`src/rtl/router_pkg.sv`:
```
// Shared constants and types for the router output FIFO slice.
package router_pkg;

    localparam int WIDTH     = 8;
    localparam int DEPTH     = 16;
    localparam int ADDR_W    = $clog2(DEPTH);
    localparam int PTR_W     = ADDR_W + 1;
    localparam int PKT_CNT_W = 7;

    // Header byte layout: [1:0] destination address, [7:2] payload length.
    localparam int HDR_ADDR_LSB = 0;
    localparam int HDR_ADDR_MSB = 1;
    localparam int HDR_LEN_LSB  = 2;
    localparam int HDR_LEN_MSB  = 7;

    // One stored FIFO entry: header tag plus the raw byte.
    typedef struct packed {
        logic             hdr_flag;
        logic [WIDTH-1:0] data;
    } fifo_word_t;

endpackage

```
`src/rtl/router_fifo_mem.sv`:
```
// Storage array for the router FIFO: synchronous write, asynchronous indexed read.
module router_fifo_mem
    import router_pkg::*;
(
    input  logic              clock,
    input  logic              wr_en,
    input  logic [ADDR_W-1:0] wr_addr,
    input  logic [WIDTH:0]    wr_data,
    input  logic [ADDR_W-1:0] rd_addr,
    output logic [WIDTH:0]    rd_data
);

    fifo_word_t mem_q [DEPTH];

    // Capture the tagged word at the write pointer; contents are never cleared.
    always_ff @(posedge clock) begin
        if (wr_en) begin
            mem_q[wr_addr] <= fifo_word_t'(wr_data);
        end
    end

    assign rd_data = mem_q[rd_addr];

endmodule

```
`src/rtl/router_fifo.sv`:
```
// Per-destination output FIFO of the 1x3 router: pointers, flags, packet
// byte counter and the registered read port around a small storage array.
module router_fifo
    import router_pkg::*;
(
    input  logic             clock,
    input  logic             resetn,
    input  logic             soft_reset,
    input  logic             write_enb,
    input  logic             read_enb,
    input  logic             lfd_state,
    input  logic [WIDTH-1:0] data_in,
    output logic             full,
    output logic             empty,
    output logic [WIDTH-1:0] data_out
);

    logic [PTR_W-1:0]     wr_ptr_q, wr_ptr_d;
    logic [PTR_W-1:0]     rd_ptr_q, rd_ptr_d;
    logic [PKT_CNT_W-1:0] pkt_cnt_q, pkt_cnt_d;
    logic [WIDTH-1:0]     data_out_q, data_out_d;

    logic       do_write;
    logic       do_read;
    logic       mem_wr_en;
    fifo_word_t wr_word;
    fifo_word_t rd_word;
    logic [WIDTH:0] rd_word_raw;

    // Wrap bit distinguishes full from empty when the index bits match.
    assign empty = (wr_ptr_q == rd_ptr_q);
    assign full  = (wr_ptr_q[ADDR_W-1:0] == rd_ptr_q[ADDR_W-1:0]) &&
                   (wr_ptr_q[ADDR_W] != rd_ptr_q[ADDR_W]);

    assign do_write  = write_enb && !full && !soft_reset;
    assign do_read   = read_enb && !empty && !soft_reset;
    assign mem_wr_en = do_write && resetn;

    assign wr_word.hdr_flag = lfd_state;
    assign wr_word.data     = data_in;
    assign rd_word          = fifo_word_t'(rd_word_raw);

    router_fifo_mem u_mem (
        .clock   (clock),
        .wr_en   (mem_wr_en),
        .wr_addr (wr_ptr_q[ADDR_W-1:0]),
        .wr_data (wr_word),
        .rd_addr (rd_ptr_q[ADDR_W-1:0]),
        .rd_data (rd_word_raw)
    );

    // Next-state: pointer advance, packet byte counting and read-port framing.
    always_comb begin
        wr_ptr_d   = wr_ptr_q;
        rd_ptr_d   = rd_ptr_q;
        pkt_cnt_d  = pkt_cnt_q;
        data_out_d = data_out_q;
        if (soft_reset) begin
            wr_ptr_d   = '0;
            rd_ptr_d   = '0;
            pkt_cnt_d  = '0;
            data_out_d = '0;
        end else begin
            if (do_write) begin
                wr_ptr_d = wr_ptr_q + PTR_W'(1);
            end
            if (do_read) begin
                rd_ptr_d   = rd_ptr_q + PTR_W'(1);
                data_out_d = rd_word.data;
                if (rd_word.hdr_flag) begin
                    pkt_cnt_d = PKT_CNT_W'(rd_word.data[HDR_LEN_MSB:HDR_LEN_LSB]) + PKT_CNT_W'(1);
                end else if (pkt_cnt_q != '0) begin
                    pkt_cnt_d = pkt_cnt_q - PKT_CNT_W'(1);
                end
            end else if (pkt_cnt_q == '0) begin
                data_out_d = '0;
            end
        end
    end

    // State register with synchronous active-low reset.
    always_ff @(posedge clock) begin
        if (!resetn) begin
            wr_ptr_q   <= '0;
            rd_ptr_q   <= '0;
            pkt_cnt_q  <= '0;
            data_out_q <= '0;
        end else begin
            wr_ptr_q   <= wr_ptr_d;
            rd_ptr_q   <= rd_ptr_d;
            pkt_cnt_q  <= pkt_cnt_d;
            data_out_q <= data_out_d;
        end
    end

    assign data_out = data_out_q;

endmodule

```
`config.mk`:
```
export PLATFORM = asap7
export DESIGN_NAME = router_fifo
export DESIGN_NICKNAME = d
export VERILOG_FILES = /design/src/rtl/router_pkg.sv /design/src/rtl/router_fifo_mem.sv /design/src/rtl/router_fifo.sv
export SDC_FILE = /design/constraint.sdc
export NUM_CORES = 1
export LEC_CHECK = 0
export BUFFER_PORTS_ARGS = -buffer_cell BUFx2_ASAP7_75t_R
export CAP_MARGIN = 25
export CELL_PAD_IN_SITES_DETAIL_PLACEMENT = 1
export CELL_PAD_IN_SITES_GLOBAL_PLACEMENT = 1
export CORE_MARGIN = 2
export CORE_UTILIZATION = 45
export CORNER = TC
export DETAILED_ROUTE_END_ITERATION = 10
export HOLD_SLACK_MARGIN = 5.0
export PLACE_DENSITY_LB_ADDON = 0.1
export SYNTH_ARGS = -nofsm -noshare
export SYNTH_HDL_FRONTEND = slang
export SYNTH_HIERARCHICAL = 1
export SYNTH_MINIMUM_KEEP_SIZE = 0
export SYNTH_SLANG_ARGS = --single-unit
```
`constraint.sdc`:
```
# times in ps, capacitances in fF
create_clock -name clock -period 380 [get_ports clock]
set_input_delay 76 -clock clock [delete_from_list [all_inputs] [get_ports clock]]
set_output_delay 76 -clock clock [all_outputs]
set_load 1 [all_outputs]
```
`asap7_excerpts/config.mk`:
```
# Excerpt of asap7/config.mk
# A value set with ?= is a default, which the design's own settings replace.
export DONT_USE_CELLS          = *x1p*_ASAP7* *xp*_ASAP7*
export DONT_USE_CELLS          += SDF* ICG*
export MIN_ROUTING_LAYER       ?= M2
export MIN_CLK_ROUTING_LAYER   ?= M4
export MAX_ROUTING_LAYER       ?= M7
```
`asap7_excerpts/tech.lef`:
```
# Excerpt of asap7/lef/asap7_tech_1x_201209.lef
LAYER M1
  TYPE ROUTING ;
  DIRECTION VERTICAL ;
  PITCH 0.036 ;
  WIDTH 0.018 ;
END M1
LAYER M2
  TYPE ROUTING ;
  DIRECTION HORIZONTAL ;
  WIDTH 0.018 ;
  PITCH 0.045 0.036 ;
END M2
LAYER M3
  TYPE ROUTING ;
  DIRECTION VERTICAL ;
  PITCH 0.036 ;
  WIDTH 0.018 ;
END M3
LAYER M4
  TYPE ROUTING ;
  DIRECTION HORIZONTAL ;
  PITCH 0.048 ;
  WIDTH 0.024 ;
END M4
LAYER M5
  TYPE ROUTING ;
  DIRECTION VERTICAL ;
  PITCH 0.048 ;
  WIDTH 0.024 ;
END M5
LAYER M6
  TYPE ROUTING ;
  DIRECTION HORIZONTAL ;
  PITCH 0.064 ;
  WIDTH 0.032 ;
END M6
LAYER M7
  TYPE ROUTING ;
  DIRECTION VERTICAL ;
  PITCH 0.064 ;
  WIDTH 0.032 ;
  TYPE ROUTING ;
  DIRECTION VERTICAL ;
END M7
# Excerpt of asap7/lef/asap7sc7p5t_28_R_1x_220121a.lef
SITE asap7sc7p5t
  CLASS CORE ;
  SIZE 0.054 BY 0.270 ;
END asap7sc7p5t
```
`asap7_excerpts/setRC.tcl`:
```
# Excerpt of asap7/setRC.tcl
# kohm/um and fF/um, for estimates until the routed wires are extracted.
set_layer_rc -layer M2 -resistance 4.62311E-02 -capacitance 1.84542E-01
set_layer_rc -layer M3 -resistance 3.63251E-02 -capacitance 1.53955E-01
set_layer_rc -layer M4 -resistance 2.03083E-02 -capacitance 1.89434E-01
set_layer_rc -layer M5 -resistance 1.93005E-02 -capacitance 1.71593E-01
set_layer_rc -layer M6 -resistance 1.18619E-02 -capacitance 1.76146E-01
set_layer_rc -layer M7 -resistance 1.25311E-02 -capacitance 1.47030E-01
set_wire_rc -signal -resistance 3.23151E-02 -capacitance 1.73323E-01
set_wire_rc -clock -resistance 5.13971E-02 -capacitance 1.44549E-01
```
`asap7_excerpts/cells.lib`:
```
/* An excerpt, not the whole library; the values are those that the flow read. It holds, for a
   selection of cell families, the type with the most instances after synthesis (run 1). Some cells
   of the worst setup path after synthesis (run 1) are included. Delay tables are given for some
   arcs of that path. Of an arc's conditions, only those that set its delay on the path are kept.
   All files have the units and conditions of the first. Other cells, attributes and tables are
   omitted. */
/* asap7/lib/NLDM/asap7sc7p5t_INVBUF_RVT_TT_nldm_220122.lib.gz */
library (asap7sc7p5t_INVBUF_RVT_TT_nldm_211120) {
  delay_model : table_lookup;
  capacitive_load_unit (1,ff);
  leakage_power_unit : "1pW";
  time_unit : "1ps";
  voltage_unit : "1V";
  nom_temperature : 25;
  nom_voltage : 0.7;
  operating_conditions (PVT_0P7V_25C) {
    process : 1;
    temperature : 25;
    voltage : 0.7;
  }
  lu_table_template (delay_template_7x7_x1) {
    variable_1 : input_net_transition;
    variable_2 : total_output_net_capacitance;
  }
  cell (INVx1_ASAP7_75t_R) {
    area : 0.04374;
    leakage_power () {
      value : 51.1588;
    }
    pin (Y) {
      direction : output;
      function : "!A";
    }
    pin (A) {
      direction : input;
      capacitance : 0.619928;
      rise_capacitance : 0.619928;
      fall_capacitance : 0.619647;
    }
  }
  cell (INVx2_ASAP7_75t_R) {
    area : 0.05832;
    pin (Y) {
      direction : output;
      function : "!A";
      timing () {
        related_pin : "A";
        timing_sense : negative_unate;
        timing_type : combinational;
        cell_fall (delay_template_7x7_x1) {
          index_1 ("5, 10, 20, 40, 80, 160, 320");
          index_2 ("1.44, 2.88, 5.76, 11.52, 23.04, 46.08, 92.16");
          values ( \
            "5.72438, 8.12161, 12.8499, 22.1735, 40.862, 78.2716, 153.012", \
            "7.30973, 9.83937, 14.5092, 23.8839, 42.5137, 79.938, 154.639", \
            "9.59509, 12.9774, 18.1067, 27.4291, 46.1422, 83.5147, 158.124", \
            "12.5998, 17.2747, 24.2315, 34.7631, 53.3924, 90.5851, 165.239", \
            "16.4394, 22.9061, 32.6405, 46.77, 67.9027, 104.956, 179.416", \
            "21.1929, 30.1373, 43.4081, 62.7872, 91.71, 134.283, 208.809", \
            "26.7563, 38.9331, 57.5861, 84.5454, 124.127, 182.486, 267.653" \
          );
        }
      }
    }
    pin (A) {
      direction : input;
      capacitance : 1.19281;
      rise_capacitance : 1.19281;
      fall_capacitance : 1.19161;
    }
  }
}
/* asap7/lib/NLDM/asap7sc7p5t_OA_RVT_TT_nldm_211120.lib.gz */
library (asap7sc7p5t_OA_RVT_TT_nldm_211120) {
  lu_table_template (delay_template_7x7_x1) {
    variable_1 : input_net_transition;
    variable_2 : total_output_net_capacitance;
  }
  cell (OA21x2_ASAP7_75t_R) {
    area : 0.10206;
    leakage_power () {
      value : 177.822;
    }
    pin (Y) {
      direction : output;
      function : "(A1 * B) + (A2 * B)";
    }
    pin (A1) {
      direction : input;
      capacitance : 0.554684;
      rise_capacitance : 0.547145;
      fall_capacitance : 0.554684;
    }
    pin (A2) {
      direction : input;
      capacitance : 0.584891;
      rise_capacitance : 0.583924;
      fall_capacitance : 0.584891;
    }
    pin (B) {
      direction : input;
      capacitance : 0.572654;
      rise_capacitance : 0.572654;
      fall_capacitance : 0.565111;
    }
  }
  cell (OA33x2_ASAP7_75t_R) {
    area : 0.1458;
    pin (Y) {
      direction : output;
      function : "(A1 * B1) + (A1 * B2) + (A1 * B3) + (A2 * B1) + (A2 * B2) + (A2 * B3) + (A3 * B1) + (A3 * B2) + (A3 * B3)";
      timing () {
        related_pin : "A2";
        timing_sense : positive_unate;
        timing_type : combinational;
        when : "(!A1 * !A3 * B1 * B2 * B3)";
        cell_fall (delay_template_7x7_x1) {
          index_1 ("5, 10, 20, 40, 80, 160, 320");
          index_2 ("1.44, 2.88, 5.76, 11.52, 23.04, 46.08, 92.16");
          values ( \
            "40.2326, 44.528, 51.3124, 62.4928, 82.3664, 120.249, 195.179", \
            "41.4966, 45.7918, 52.548, 63.7311, 83.6097, 121.501, 196.525", \
            "43.9203, 48.2131, 55.0109, 66.2016, 86.0795, 123.992, 199.004", \
            "48.8616, 53.1376, 59.9187, 71.0988, 90.9885, 128.898, 203.902", \
            "57.9225, 62.3296, 69.1877, 80.4104, 100.375, 138.295, 213.32", \
            "72.0983, 76.6972, 83.8777, 95.1878, 115.322, 153.374, 228.674", \
            "93.0464, 98.1544, 105.794, 117.879, 138.369, 176.55, 251.724" \
          );
        }
      }
    }
    pin (A1) {
      direction : input;
      capacitance : 0.515753;
      rise_capacitance : 0.514662;
      fall_capacitance : 0.515753;
    }
    pin (A2) {
      direction : input;
      capacitance : 0.48583;
      rise_capacitance : 0.485662;
      fall_capacitance : 0.48583;
    }
    pin (A3) {
      direction : input;
      capacitance : 0.550441;
      rise_capacitance : 0.550441;
      fall_capacitance : 0.542325;
    }
    pin (B1) {
      direction : input;
      capacitance : 0.548862;
      rise_capacitance : 0.542204;
      fall_capacitance : 0.548862;
    }
    pin (B2) {
      direction : input;
      capacitance : 0.529477;
      rise_capacitance : 0.523127;
      fall_capacitance : 0.529477;
    }
    pin (B3) {
      direction : input;
      capacitance : 0.585068;
      rise_capacitance : 0.585068;
      fall_capacitance : 0.585057;
    }
  }
}
/* asap7/lib/NLDM/asap7sc7p5t_SEQ_RVT_TT_nldm_220123.lib */
library (asap7sc7p5t_SEQ_RVT_TT_nldm_220123) {
  lu_table_template (delay_template_7x7) {
    variable_1 : input_net_transition;
    variable_2 : total_output_net_capacitance;
  }
  cell (DFFHQNx1_ASAP7_75t_R) {
    area : 0.2916;
    leakage_power () {
      value : 229.737;
    }
    pin (QN) {
      direction : output;
      function : "IQN";
      timing () {
        related_pin : "CLK";
        timing_sense : non_unate;
        timing_type : rising_edge;
        cell_fall (delay_template_7x7) {
          index_1 ("5, 10, 20, 40, 80, 160, 320");
          index_2 ("0.72, 1.44, 2.88, 5.76, 11.52, 23.04, 46.08");
          values ( \
            "45.3965, 50.6291, 58.9449, 71.3712, 92.0028, 130.155, 205.035", \
            "47.1353, 52.3665, 60.6831, 73.1098, 93.7363, 131.906, 206.78", \
            "50.4067, 55.6394, 63.9543, 76.3841, 97.0178, 135.181, 210.049", \
            "56.0443, 61.2689, 69.5821, 82.014, 102.663, 140.816, 215.688", \
            "63.7522, 69.0054, 77.3232, 89.7627, 110.403, 148.556, 223.446", \
            "74.2208, 79.4393, 87.7537, 100.194, 120.85, 159.017, 233.905", \
            "88.24, 93.4425, 101.744, 114.199, 134.848, 173.039, 247.907" \
          );
        }
      }
    }
    pin (CLK) {
      direction : input;
      capacitance : 0.474736;
      rise_capacitance : 0.474467;
      fall_capacitance : 0.474736;
    }
    pin (D) {
      direction : input;
      capacitance : 0.558822;
      rise_capacitance : 0.558822;
      fall_capacitance : 0.555706;
    }
    ff (IQN,IQNN) {
      clocked_on : "CLK";
      next_state : "!D";
    }
  }
}
/* asap7/lib/NLDM/asap7sc7p5t_SIMPLE_RVT_TT_nldm_211120.lib.gz */
library (asap7sc7p5t_SIMPLE_RVT_TT_nldm_211120) {
  cell (NAND2x1_ASAP7_75t_R) {
    area : 0.08748;
    leakage_power () {
      value : 91.2355;
    }
    pin (Y) {
      direction : output;
      function : "(!A) + (!B)";
    }
    pin (A) {
      direction : input;
      capacitance : 0.990183;
      rise_capacitance : 0.990183;
      fall_capacitance : 0.953971;
    }
    pin (B) {
      direction : input;
      capacitance : 0.990331;
      rise_capacitance : 0.988843;
      fall_capacitance : 0.990331;
    }
  }
}
```
Word-level counts from Yosys, hierarchy flattened
Memories as Yosys holds them, arrays and structs flattened. A register that Yosys moved wholly into a read port is not among the register bits.
Cells that the tools add are included.
Widths: inputs -> output; s select.
Cells by class
  equality and inequality tests: 3
  add/sub/neg operators: 4
  reductions and logical operators: 15
  bitwise gates (word level): 1
  multiplexer cells: 8
Operators by type and width (count)
  $mux 8: 2
  $mux 7: 2
  $add 5x1->5 const B: 2
  $mux 4: 2
  $add 6x1->7 const B: 1
  $logic_not 7->1: 1
  $reduce_bool 7->1: 1
  $sub 7x1->7 const B: 1
  $logic_and 1x1->1: 6
  $eq 5x5->1: 1
  $eq 4x4->1: 1
  $reduce_bool 2->1: 2
  $logic_not 1->1: 3
  $mux 1: 2
  $reduce_and 2->1: 1
  $reduce_or 2->1: 1
  $ne 1x1->1: 1
  $not 1->1: 1
Word-level totals
  output and inout port bits: 10
  memories kept: 1
  flip-flop bits (word level): 25
  logic and storage cells: 36
  memory bits (writable): 144
Memory list
  u_mem.mem_q: depth 16, width 9, rd ports 1, clocked after memory_dff 1, wr ports 1, RTL line router_fifo_mem.sv:13  | fifo_word_t mem_q [DEPTH];

Depth between registers and ports, before layout
Gate-level depths: netlist (run 1).
  word-level depth: 8
  gate-level depth with buffers: 12
  mapped depth without buffers: 9

Cells and area by module
The synthesis (run 1) kept the hierarchy.
Modules (own cells, without submodules)
  router_fifo_mem: seq. area each 41.990 sq um, instances 1, cells an instance 773, area an instance 101.054 sq um
  router_fifo: seq. area each 7.290 sq um, instances 1, cells an instance 187, area an instance 23.153 sq um

Least setup slack after synthesis (run 1)
No wires, ideal clock.
  kind: reg2reg
  start: register rd_ptr_q[0]
  end: register pkt_cnt_q[4]
  cell stages (with the launch flop): 12
  path buffers: 2
  arrival: 396.0 ps
  required time: 359.6 ps
  path slack: -36.4 ps
  cell sequence: DFFHQNx1 -> INVx1 -> INVx2 -> BUFx2 -> OA211x2 -> OA33x2 -> AND2x2 -> BUFx2 -> INVx1 -> AND3x1 -> OR4x1 -> AO33x2
Between the ends
  longest elaborated chain between the ends: 5
RTL lines
  start, declared: RTL line router_fifo.sv:19  | logic [PTR_W-1:0] rd_ptr_q, rd_ptr_d;
  start signal, assigned: RTL line router_fifo.sv:90  | rd_ptr_q <= rd_ptr_d;
  $eq 5x5->1: RTL line router_fifo.sv:31  | assign empty = (wr_ptr_q == rd_ptr_q);
  $logic_not 1->1: RTL line router_fifo.sv:36  | assign do_read = read_enb && !empty && !soft_reset;
  $logic_and 1x1->1 (2 in a row): RTL line router_fifo.sv:36
  $reduce_and 2->1 (no line)
  end signal, assigned: RTL line router_fifo.sv:91  | pkt_cnt_q <= pkt_cnt_d;
  end, declared: RTL line router_fifo.sv:20  | logic [PKT_CNT_W-1:0] pkt_cnt_q, pkt_cnt_d;
Every way passes these cells.
A chain may end at the register's enable or synchronous reset.

Final worst setup path (run 1)
  start: register rd_ptr_q[1]
  end: register pkt_cnt_q[5]
The elaborated chain is that of the path after synthesis.

The excerpt's cells in the synthesized netlist (run 1)
Instances and area
  NAND2x1: count 190, total area 16.621 sq um
  DFFHQNx1: count 169, total area 49.280 sq um
  OA21x2: count 122, total area 12.451 sq um
  INVx1: count 98, total area 4.287 sq um
  OA33x2: count 18, total area 2.624 sq um
  INVx2: count 6, total area 0.350 sq um
  types not in the excerpt (32): count 357, total area 38.593 sq um
  all cells: count 960, total area 124.207 sq um

Slew, load and delay along the worst setup path after synthesis (run 1)
No wires, ideal clock.
Launch
  kind: reg2reg
  launch clock arrival: 0.0 ps
Arc by arc
  DFFHQNx1: arc CLK->QN, transitions rise->fall, slew at the input 0.0 ps, load 4.22 fF, cell delay 63.0 ps, output arrival 63.0 ps
  INVx1: arc A->Y, transitions fall->rise, slew at the input 43.5 ps, load 5.79 fF, cell delay 41.3 ps, output arrival 104.3 ps
  INVx2: arc A->Y, transitions rise->fall, slew at the input 57.3 ps, load 3.98 fF, cell delay 22.8 ps, output arrival 127.1 ps
  BUFx2: arc A->Y, transitions fall->fall, slew at the input 25.7 ps, load 3.96 fF, cell delay 30.7 ps, output arrival 157.8 ps
  OA211x2: arc C->Y, transitions fall->fall, slew at the input 18.1 ps, load 0.49 fF, cell delay 38.8 ps, output arrival 196.5 ps
  OA33x2: arc A2->Y, transitions fall->fall, slew at the input 12.3 ps, load 0.47 fF, cell delay 39.2 ps, output arrival 235.7 ps
  AND2x2: arc A->Y, transitions fall->fall, slew at the input 13.4 ps, load 0.53 fF, cell delay 21.0 ps, output arrival 256.7 ps
  BUFx2: arc A->Y, transitions fall->fall, slew at the input 7.1 ps, load 4.70 fF, cell delay 25.6 ps, output arrival 282.3 ps
  INVx1: arc A->Y, transitions fall->rise, slew at the input 20.2 ps, load 4.03 fF, cell delay 25.7 ps, output arrival 308.0 ps
  AND3x1: arc A->Y, transitions rise->rise, slew at the input 38.6 ps, load 2.69 fF, cell delay 40.1 ps, output arrival 348.1 ps
  OR4x1: arc C->Y, transitions rise->rise, slew at the input 29.8 ps, load 0.53 fF, cell delay 20.8 ps, output arrival 368.9 ps
  AO33x2: arc B1->Y, transitions rise->rise, slew at the input 8.9 ps, load 0.56 fF, cell delay 27.2 ps, output arrival 396.0 ps
End of the path
  arrival: 396.0 ps
  required time: 359.6 ps
  path slack: -36.4 ps

==> results.py, run 1 <==
metrics = {
    "global_routing": {
        "grt_usage": 0.0742,
        "grt_max_degree": 34,
        "grt_pass1_vias": 7965,
        "overflow": 0,
        "grt_pass1_wl_mm": 4.13,
    },
    "final_layout": {
        "syn2layout_area_growth_pct": 6.43,
        "fillerInstances": 1753,
        "num_antenna_cells": 0,
        "final_nets": 984,
        "final_area_um2": 132,
        "layout-drive-gt1-share": 0.385,
    },
    "clock_network": {
        "cts_buffers": 17,
        "clock_path_buffers": 2,
        "cts.htree.levels": 4,
        "root_buffer": "BUFx4",
        "cts_tree": "built",
        "cts.sinks": 169,
        "clock_latency_ps": 88,
        "clkSlewWorstSetupHoldPaths_ps": 17,
    },
    "routing": {
        "routed_wl_mm": 2.64,
        "wl_per_cell_um": 2.39,
        "viasPerCell": 7.54,
        "dr_total_vias": 8304,
        "first_pass_iters": 4,
        "first_iter_violations": 153,
        "postRouteAntennaNets": 0,
        "drc": 0,
    },
    "floorplan": {
        "die_h_um": 20.6,
        "die_area_um2": 425,
        "rows": 60,
        "die_w_um": 20.6,
        "placeableCoreArea_um2": 268,
        "start_util": 0.464,
        "ios": 24,
    },
    "timing": {
        "fin_ws_ps": 2.81,
        "tightest_slew_ps": 111,
        "holdWs_ps": 29.3,
        "period_needed_ps": 377,
        "hold_viol_final": 0,
        "timing.final.max_slew_violations": 0,
        "fin_crit_sh": 0.993,
        "rsz0062_at_grt": "true",
        "fmax_ghz": 2.65,
        "clock_skew_ps": 7.31,
        "finalSetupViolations": 0,
        "max_slew_margin": 0.652,
        "setup-tns-final_ps": 0,
    },
    "yosys": {
        "synth_ff_type": "DFFHQNx1",
        "synth_seq_cells": 169,
        "ys_warn_count": 33,
        "synthesis.nets": 974,
        "synthArstFlopShare": 0,
        "ys_seq_area_frac": 0.397,
        "synth_cell_types": 38,
        "netlist_instances": 960,
        "syn_area_um2": 124,
        "synth_area_per_cell_um2": 0.129,
    },
    "setup_path": {
        "start_kind": "flop",
        "crit_fanout": 33,
        "critPathCaptureType": "flop",
        "r2r_slack_ps": 3,
        "rr_worst_depth": 11,
        "worstSetupPathType": "reg2reg",
        "cp.required_ps": 451,
        "r2r-start": "rd_ptr_q[1]",
        "cp.arrival_ps": 448,
        "rr_endpoint": "pkt_cnt_q[5]",
    },
    "placed_design": {
        "place_area_um2": 124,
        "place_hpwl_mm": 1.75,
        "gp_congestion": 0.561,
        "dp_slack_ps": 1.17,
        "port_buffers": 23,
    },
    "power_and_ir_drop": {
        "p_per_area_mw_per_mm2": 8640,
        "ir_drop_v": 0.00321,
        "p_leak_uw": 0.138,
    },
    "worst_hold_path": {
        "whs_path_depth": 3,
        "worstHoldEndpoint": "wr_ptr_q[1]",
        "worstHoldStart": "soft_reset",
        "hold_path.class": "in2reg",
    },
    "job": {
        "drv_cap": 0,
    },
    "outcome": {
        "run_status": "finished, final reports clean",
    },
}
## report_power, final
part | total, uW | switching, uW | internal, uW
Clock | 485 | 245 | 239
Combinational | 106 | 50.6 | 55.7
Sequential | 551 | 8.66 | 543
## area by class of cell
cell class                      count  area (um2)  share of cell area
Inverter                          105        4.84              0.0366
Clock buffer                       18        3.81              0.0288
Sequential cell                   169        49.3               0.373
Timing Repair inverter              1      0.0583            0.000441
Clock inverter                     13        2.30              0.0174
Multi-Input combinational cell    606        61.1               0.462
Timing Repair Buffer               70        7.29              0.0551
Tap cell                          120        3.50              0.0265
## routing by layer
layer	global-route usage	vias up	wire (um)
M1	-	3266	-
M2	0.177	4722	1160
M3	0.153	295	1310
M4	0.0171	21	149
M5	0.0114	0	23
M6	0	0	0
M7	0	-	0
## cell usage after synthesis (14+ instances only)
cell type,instances,area share
DFFHQNx1,169,0.40
BUFx2,26,0.015
AND3x1,22,0.015
OA21x2,122,0.10
OA33x2,18,0.021
AO21x1,36,0.025
AND2x2,14,0.0099
BUFx3,17,0.012
BUFx6f,30,0.035
INVx1,98,0.035
NOR2x1,43,0.030
NAND2x1,190,0.13
OA211x2,84,0.079
## cell families (layout without fill, tap and decap cells)
logic type | Yosys count | count (layout) | share of synthesized area
and+or+nand+nor | 313 | 313 | 0.227
AOI/OAI and AO/OA | 283 | 283 | 0.250
buffers and inverters | 185 | 207 | 0.114
DFF | 169 | 169 | 0.397
xor gates and xnor gates | 10 | 10 | 0.0129
## per-stage QoR
step	cells	utilization	total power [uW]
finish	1102	0.494	1140
detailed placement	1058	0.465	674
global route	1102	0.494	1170
floorplan	960	-	661
global placement	1058	0.465	673
CTS	1093	0.489	1150
## placed cells by master, fill, tap and decap left out, types with 5 or more instances in the layout
cell / count
AND4x1: 5
BUFx2: 22
INVx1: 95
OA33x2: 18
BUFx6f: 19
BUFx10: 19
INVx5: 5
NOR2x1: 43
NAND2x1: 190
XOR2x2: 5
AND2x2: 13
OAI21x1: 5
OR3x1: 5
XNOR2x2: 5
AOI21x1: 5
AO21x1: 36
OR5x1: 9
INVx2: 7
OR4x1: 13
OA211x2: 84
AND3x1: 21
OA21x2: 122
BUFx3: 25
DFFHQNx1: 168
INVx8: 5
## state kept, by name, summed over array words and instances, names as in the netlist
name,count
u_mem/mem_q,144
pkt_cnt_q,7
data_out,8
rd_ptr_q,5
wr_ptr_q,5
## critical path, cell delays in order, from the launching register on
cell and delay, ps:
DFFHQNx2 65, BUFx6f 24, INVx4 12, BUFx10 32, NAND2x1 12, OA211x2 36, OA33x2 42, AND2x2 29
AND5x2 32, XNOR2x2 27, AOI22x1 14, OA211x2 28
## timing repair
action,4_1_cts,5_1_grt
gates resized for setup,2,8
setup endpoints to repair,2,8
cloned,1,0
hold buffers,0,0
pin swaps,1,2
setup buffers,3,9
## worst max-delay path by stage
stage | startpoint | to | slack (ps) | cells after the start
after floorplan | rd_ptr_q[1] | pkt_cnt_q[4] | -1 | 12
after global placement | rd_ptr_q[0] | pkt_cnt_q[5] | 2 | 9
after detailed placement | rd_ptr_q[0] | pkt_cnt_q[5] | 1 | 9
after CTS | rd_ptr_q[1] | pkt_cnt_q[5] | 2 | 11
after global routing | rd_ptr_q[1] | pkt_cnt_q[5] | -4 | 11
final | rd_ptr_q[1] | pkt_cnt_q[5] | 3 | 11
(Power assumes the default switching activity.)
==> inputs of run 2 (changes only) <==
Settings changed: CORE_MARGIN 2 to 2.5, SYNTH_HIERARCHICAL 1 to unset, SYNTH_MINIMUM_KEEP_SIZE 0 to unset.
==> run 2 against run 1 <==
Effect of this change:
- non-clock buffer count shrank 17
- sequential power grew 4.7%
- clock skew grew 0.58 ps
- area after synthesis decreased by 1.7%
- hold slack lost 0.49 ps
- worst setup slack barely moved
- critical path type unchanged
==> results.py, run 2 <==
metrics = {
    "setup_path": {
        "r2r_slack_ps": 3,
        "cp.arrival_ps": 455,
        "worstSetupPathType": "reg2reg",
        "start_kind": "flop",
        "critPathCaptureType": "flop",
        "crit_fanout": 62,
        "cp.required_ps": 458,
    },
    "power_and_ir_drop": {
        "p_leak_uw": 0.134,
        "ir_drop_v": 0.00360,
        "power.total_uw": 1170,
        "p_per_area_mw_per_mm2": 8990,
    },
    "timing": {
        "fmax_ghz": 2.65,
        "finalSetupViolations": 0,
        "tightest_slew_ps": 125,
        "fin_crit_sh": 0.993,
        "clock_skew_ps": 7.89,
        "max_slew_margin": 0.609,
        "rsz0062_at_grt": "false",
        "setup-tns-final_ps": 0,
        "hold_viol_final": 0,
        "holdWs_ps": 28.8,
        "timing.final.max_slew_violations": 0,
        "period_needed_ps": 377,
    },
    "clock_network": {
        "clock_path_buffers": 2,
        "cts_hold_buffers": 0,
        "clock_latency_ps": 87,
        "cts_tree": "built",
        "root_buffer": "BUFx4",
        "cts-resized-gates": 0,
        "cts.htree.levels": 4,
        "cts_buffers": 17,
        "clkSlewWorstSetupHoldPaths_ps": 20,
        "cts_setup_buffers": 0,
        "cts.sinks": 173,
    },
    "worst_hold_path": {
        "hold_path.class": "in2reg",
    },
    "yosys": {
        "syn_area_um2": 122,
        "synthArstFlopShare": 0,
        "synth_cell_types": 34,
        "synth_most_common_cell": "NAND2x1",
        "ys_seq_area_frac": 0.413,
        "synth_area_leaders": "DFFHQNx1 41%, NAND2x1 13%, OA21x2 12%",
        "synth_area_per_cell_um2": 0.129,
        "synth_top_area_frac": 0.413,
        "synth_ff_type": "DFFHQNx1",
        "netlist_instances": 944,
        "synthTopCellsByCount": "188 x NAND2x1, 173 x DFFHQNx1, 142 x OA21x2",
        "synthesis.nets": 958,
        "synth_seq_cells": 173,
        "ys_warn_count": 1,
        "yosysTopAreaCell": "DFFHQNx1",
    },
    "routing": {
        "dr_total_vias": 8148,
        "viasPerCell": 7.54,
        "wl_per_cell_um": 2.52,
        "routed_wl_mm": 2.73,
        "first_pass_iters": 4,
        "first_iter_violations": 253,
        "drc": 0,
        "postRouteAntennaNets": 0,
    },
    "outcome": {
        "run_status": "finished, final reports clean",
    },
    "final_layout": {
        "num_antenna_cells": 0,
        "final_util": 0.491,
        "largest_register": "u_mem.mem_q",
        "largest_reg_flops": 144,
        "final_common_cell": "NAND2x1",
        "layout-drive-gt1-share": 0.380,
        "syn2layout_area_growth_pct": 6.98,
        "layout_common_cells": "188 x NAND2x1, 171 x DFFHQNx1, 142 x OA21x2",
        "final_nets": 962,
    },
    "floorplan": {
        "placeableCoreArea_um2": 266,
        "start_util": 0.459,
        "ios": 24,
        "die_w_um": 21.5,
        "die_h_um": 21.5,
        "die_area_um2": 461,
        "rows": 60,
    },
    "global_routing": {
        "grt_usage": 0.0710,
        "grt_pass1_vias": 7620,
        "grt_max_degree": 63,
        "overflow": 0,
        "grt_pass1_wl_mm": 4.18,
    },
    "placed_design": {
        "place_hpwl_mm": 1.87,
        "gp_congestion": 0.548,
        "port_buffers": 23,
    },
    "job": {
        "drv_cap": 0,
    },
}
## run 2: changes by cell type in the layout (fill, tap and decap cells not counted), moves of 10 or more
cell / change
OR4x1: -10
NOR2x1: -31
BUFx6f: -11
AO21x1: +26
OR3x1: +11
OA21x2: +20
OA211x2: -11
## run 2: cell type report
| cell class | instances | area, um2 |
|---|---|---|
| Fill cell | 1689 | 135 |
| Clock buffer | 20 | 4.32 |
| Timing Repair Buffer | 53 | 5.00 |
| Clock inverter | 12 | 2.17 |
| Sequential cell | 173 | 50.5 |
| Multi-Input combinational cell | 608 | 61.0 |
| Inverter | 95 | 4.16 |
| Tap cell | 120 | 3.50 |
## run 2: worst max-delay path, cell delays in order, from the launching register on
cell	delay (ps)
DFFHQNx2	65
BUFx10	37
OA211x2	63
OA33x2	47
AND4x1	31
NAND3x1	28
XNOR2x2	40
AO221x1	30
## run 2: routing by layer
metal  up-vias  track usage  routed length [um]
M1        3184            -                   -
M2        4652        0.166                1170
M3         284        0.149                1370
M4          28       0.0146                 156
M5           0       0.0127                  34
M6           0            0                   0
M7           -            0                   0
## run 2: worst paths after layout
check	cells after the start	from	endpoint
max	7	flop	pkt_cnt_q[4]
min	3	resetn	pkt_cnt_q[6]
max reg2reg	7	flop	pkt_cnt_q[4]
min reg2reg	2	u_mem.mem_q[14][3]	u_mem.mem_q[14][3]
## run 2: logic make-up after synthesis
logic type,synth area share
buffers and inverters,0.0873
AO/OA/AOI/OAI,0.264
flip-flops,0.413
AND/OR/NAND/NOR,0.212
XOR/XNOR,0.0240
## run 2: where the power goes
group	switching, uW	internal (uW)	total [uW]
Combinational	52.0	62.8	115
Clock	226	256	482
Sequential	13.4	564	577
## run 2: per-stage QoR
stage,cells,cell area (um2),worst slack (ps)
3_3_place_gp,1049,124,24.8
4_1_cts,1081,131,14.3
6_report,1081,131,2.76
3_5_place_dp,1049,124,20.2
2_1_floorplan,944,122,31.7
5_1_grt,1081,131,0.796
==> inputs of run 3 (changes only) <==
Settings changed: CORE_MARGIN 2.5 to 0.75, PLACE_DENSITY set to 0.82, PLACE_DENSITY_LB_ADDON 0.1 to unset.
Clock period 380 ps to 318 ps, I/O delays scaled along.
==> run 3 against run 2 <==
Effect of this change:
- the flow now finishes with violations (setup timing)
- routed wire length up 16%
- via count up 10%
- clock power up 26%
- worst setup slack worse by 47 ps
- hold slack worse by 10 ps
- clock-buffer cell count up 1
- largest cell class unchanged
- flip-flop and latch count unchanged
- total power up 25%
- final area up 14%
- combinational power up 43%
- highest routed layer unchanged
- first-iteration DRC count up 7.9%
==> results.py, run 3 (same netlist as run 2, synthesis figures left out) <==
metrics = {
    "final_layout": {
        "largest_register": "u_mem.mem_q",
        "fillerInstances": 1702,
        "final_common_cell": "DFFHQNx1",
        "final_area_um2": 149,
        "layout-drive-gt1-share": 0.521,
        "layout_common_cells": "171 x DFFHQNx1, 142 x OA21x2, 115 x NAND2x1",
        "ff_latch_area_um2": 50.5,
        "num_antenna_cells": 0,
        "final_nets": 1059,
        "multi_input_area_um2": 66.8,
        "largest_reg_flops": 144,
        "syn2layout_area_growth_pct": 22.0,
    },
    "setup_path": {
        "cp.arrival_ps": 433,
        "start_kind": "flop",
        "rr_endpoint": "pkt_cnt_q[5]",
        "critPathCaptureType": "flop",
        "rr_worst_depth": 7,
        "crit_fanout": 39,
        "r2r_slack_ps": -44,
        "worstSetupPathType": "reg2reg",
        "cp.required_ps": 389,
    },
    "timing": {
        "period_needed_ps": 362,
        "max_slew_margin": 0.740,
        "timing.final.max_slew_violations": 0,
        "tightest_slew_ps": 83.2,
        "rsz0062_at_grt": "true",
        "fin_crit_sh": 1.14,
        "clock_skew_ps": 6.24,
        "fin_ws_ps": -43.9,
        "hold_viol_final": 0,
        "finalSetupViolations": 122,
        "fmax_ghz": 2.76,
    },
    "floorplan": {
        "die_h_um": 18.0,
        "die_w_um": 18.0,
        "ios": 24,
        "rows": 60,
        "start_util": 0.459,
        "placeableCoreArea_um2": 266,
        "die_area_um2": 323,
    },
    "routing": {
        "wl_per_cell_um": 2.69,
        "drc": 0,
        "dr_total_vias": 8968,
        "wl_m3_mm": 1.66,
        "wl_m4_um": 284,
        "m2_length_mm": 1.18,
        "viasPerCell": 7.61,
        "first_pass_iters": 3,
        "highest_layer": "M5",
        "first_iter_violations": 273,
        "routed_wl_mm": 3.17,
        "postRouteAntennaNets": 0,
    },
    "global_routing": {
        "grt_pass1_vias": 8184,
        "grt_usage": 0.106,
        "grt_pass1_wl_mm": 4.31,
        "overflow": 0,
        "grt_max_degree": 40,
    },
    "power_and_ir_drop": {
        "p_per_area_mw_per_mm2": 9830,
        "power.total_uw": 1460,
        "ir_drop_v": 0.00513,
        "p_leak_uw": 0.173,
    },
    "clock_network": {
        "cts.htree.levels": 4,
        "root_buffer": "BUFx4",
        "cts.sinks": 173,
        "cts_buffers": 17,
        "clkSlewWorstSetupHoldPaths_ps": 19,
        "clock_latency_ps": 87,
        "clock_path_buffers": 2,
        "cts_hold_buffers": 0,
        "cts_tree": "built",
    },
    "worst_hold_path": {
        "worstHoldEndpoint": "pkt_cnt_q[6]",
        "worstHoldStart": "resetn",
        "hold_path.class": "in2reg",
        "whs_path_depth": 3,
    },
    "placed_design": {
        "place_area_um2": 131,
        "place_hpwl_mm": 1.86,
        "port_buffers": 23,
        "gp_congestion": 0.571,
    },
    "job": {
        "drv_cap": 0,
    },
    "outcome": {
        "run_status": "complete, but fails checks",
        "violations": "setup timing",
    },
}
run 3: layout make-up:
class	instances	area share
sequential	173	0.339
clock inverter	11	0.0169
multi-input combinational	611	0.448
clock buffer	21	0.0300
tap	120	0.0235
inverter	95	0.0283
timing repair buffer	147	0.114
run 3: worst max-delay path by stage:
stage	cells past startpoint	to	slack [ps]
5_1_grt	8	pkt_cnt_q[5]	-43
2_1_floorplan	9	u_mem.mem_q[6][8]	-22
4_1_cts	7	pkt_cnt_q[4]	-24
6_report	7	pkt_cnt_q[5]	-44
3_5_place_dp	8	pkt_cnt_q[3]	-18
3_3_place_gp	8	u_mem.mem_q[11][0]	-14
run 3: critical path: stages, from the launching register on:
cell and delay, ps:
DFFHQNx3 84, BUFx16f 33, OA211x2 52, OA33x2 47, OA221x2 32, AND4x1 20, XNOR2x2 28, OA211x2 25
run 3: per-layer routing:
metal | GRT usage | vias to the layer above
M7 | 0 | -
M6 | 0 | 0
M5 | 0.0145 | 0
M4 | 0.0196 | 43
M3 | 0.220 | 490
M2 | 0.258 | 5057
M1 | - | 3378
run 3: repair_timing:
action	in CTS	in global routing
gates resized for setup	29	136
setup buffers	10	10
pin swaps	14	28
setup endpoints to repair	89	159
cloned	6	12
run 3: per-stage QoR:
step,hold slack [ps],util,TNS (ps),cells,setup WS [ps]
floorplan,61.8,-,-877,944,-22.2
global route,17.6,0.560,-2612,1178,-42.6
finish,18.7,0.560,-1829,1178,-43.9
global placement,64.0,0.491,-505,1109,-14.5
detailed placement,64.1,0.491,-651,1109,-18.3
CTS,15.4,0.528,-977,1157,-24.0
run 3: where the power goes:
group / internal, uW / leakage [uW] / total, uW / switching, uW
Combinational: 95.1 / 0.127 / 165 / 69.8
Clock: 319 / 0.00840 / 606 / 287
Sequential: 673 / 0.0377 / 694 / 20.9
Total: 1090 / 0.173 / 1460 / 378
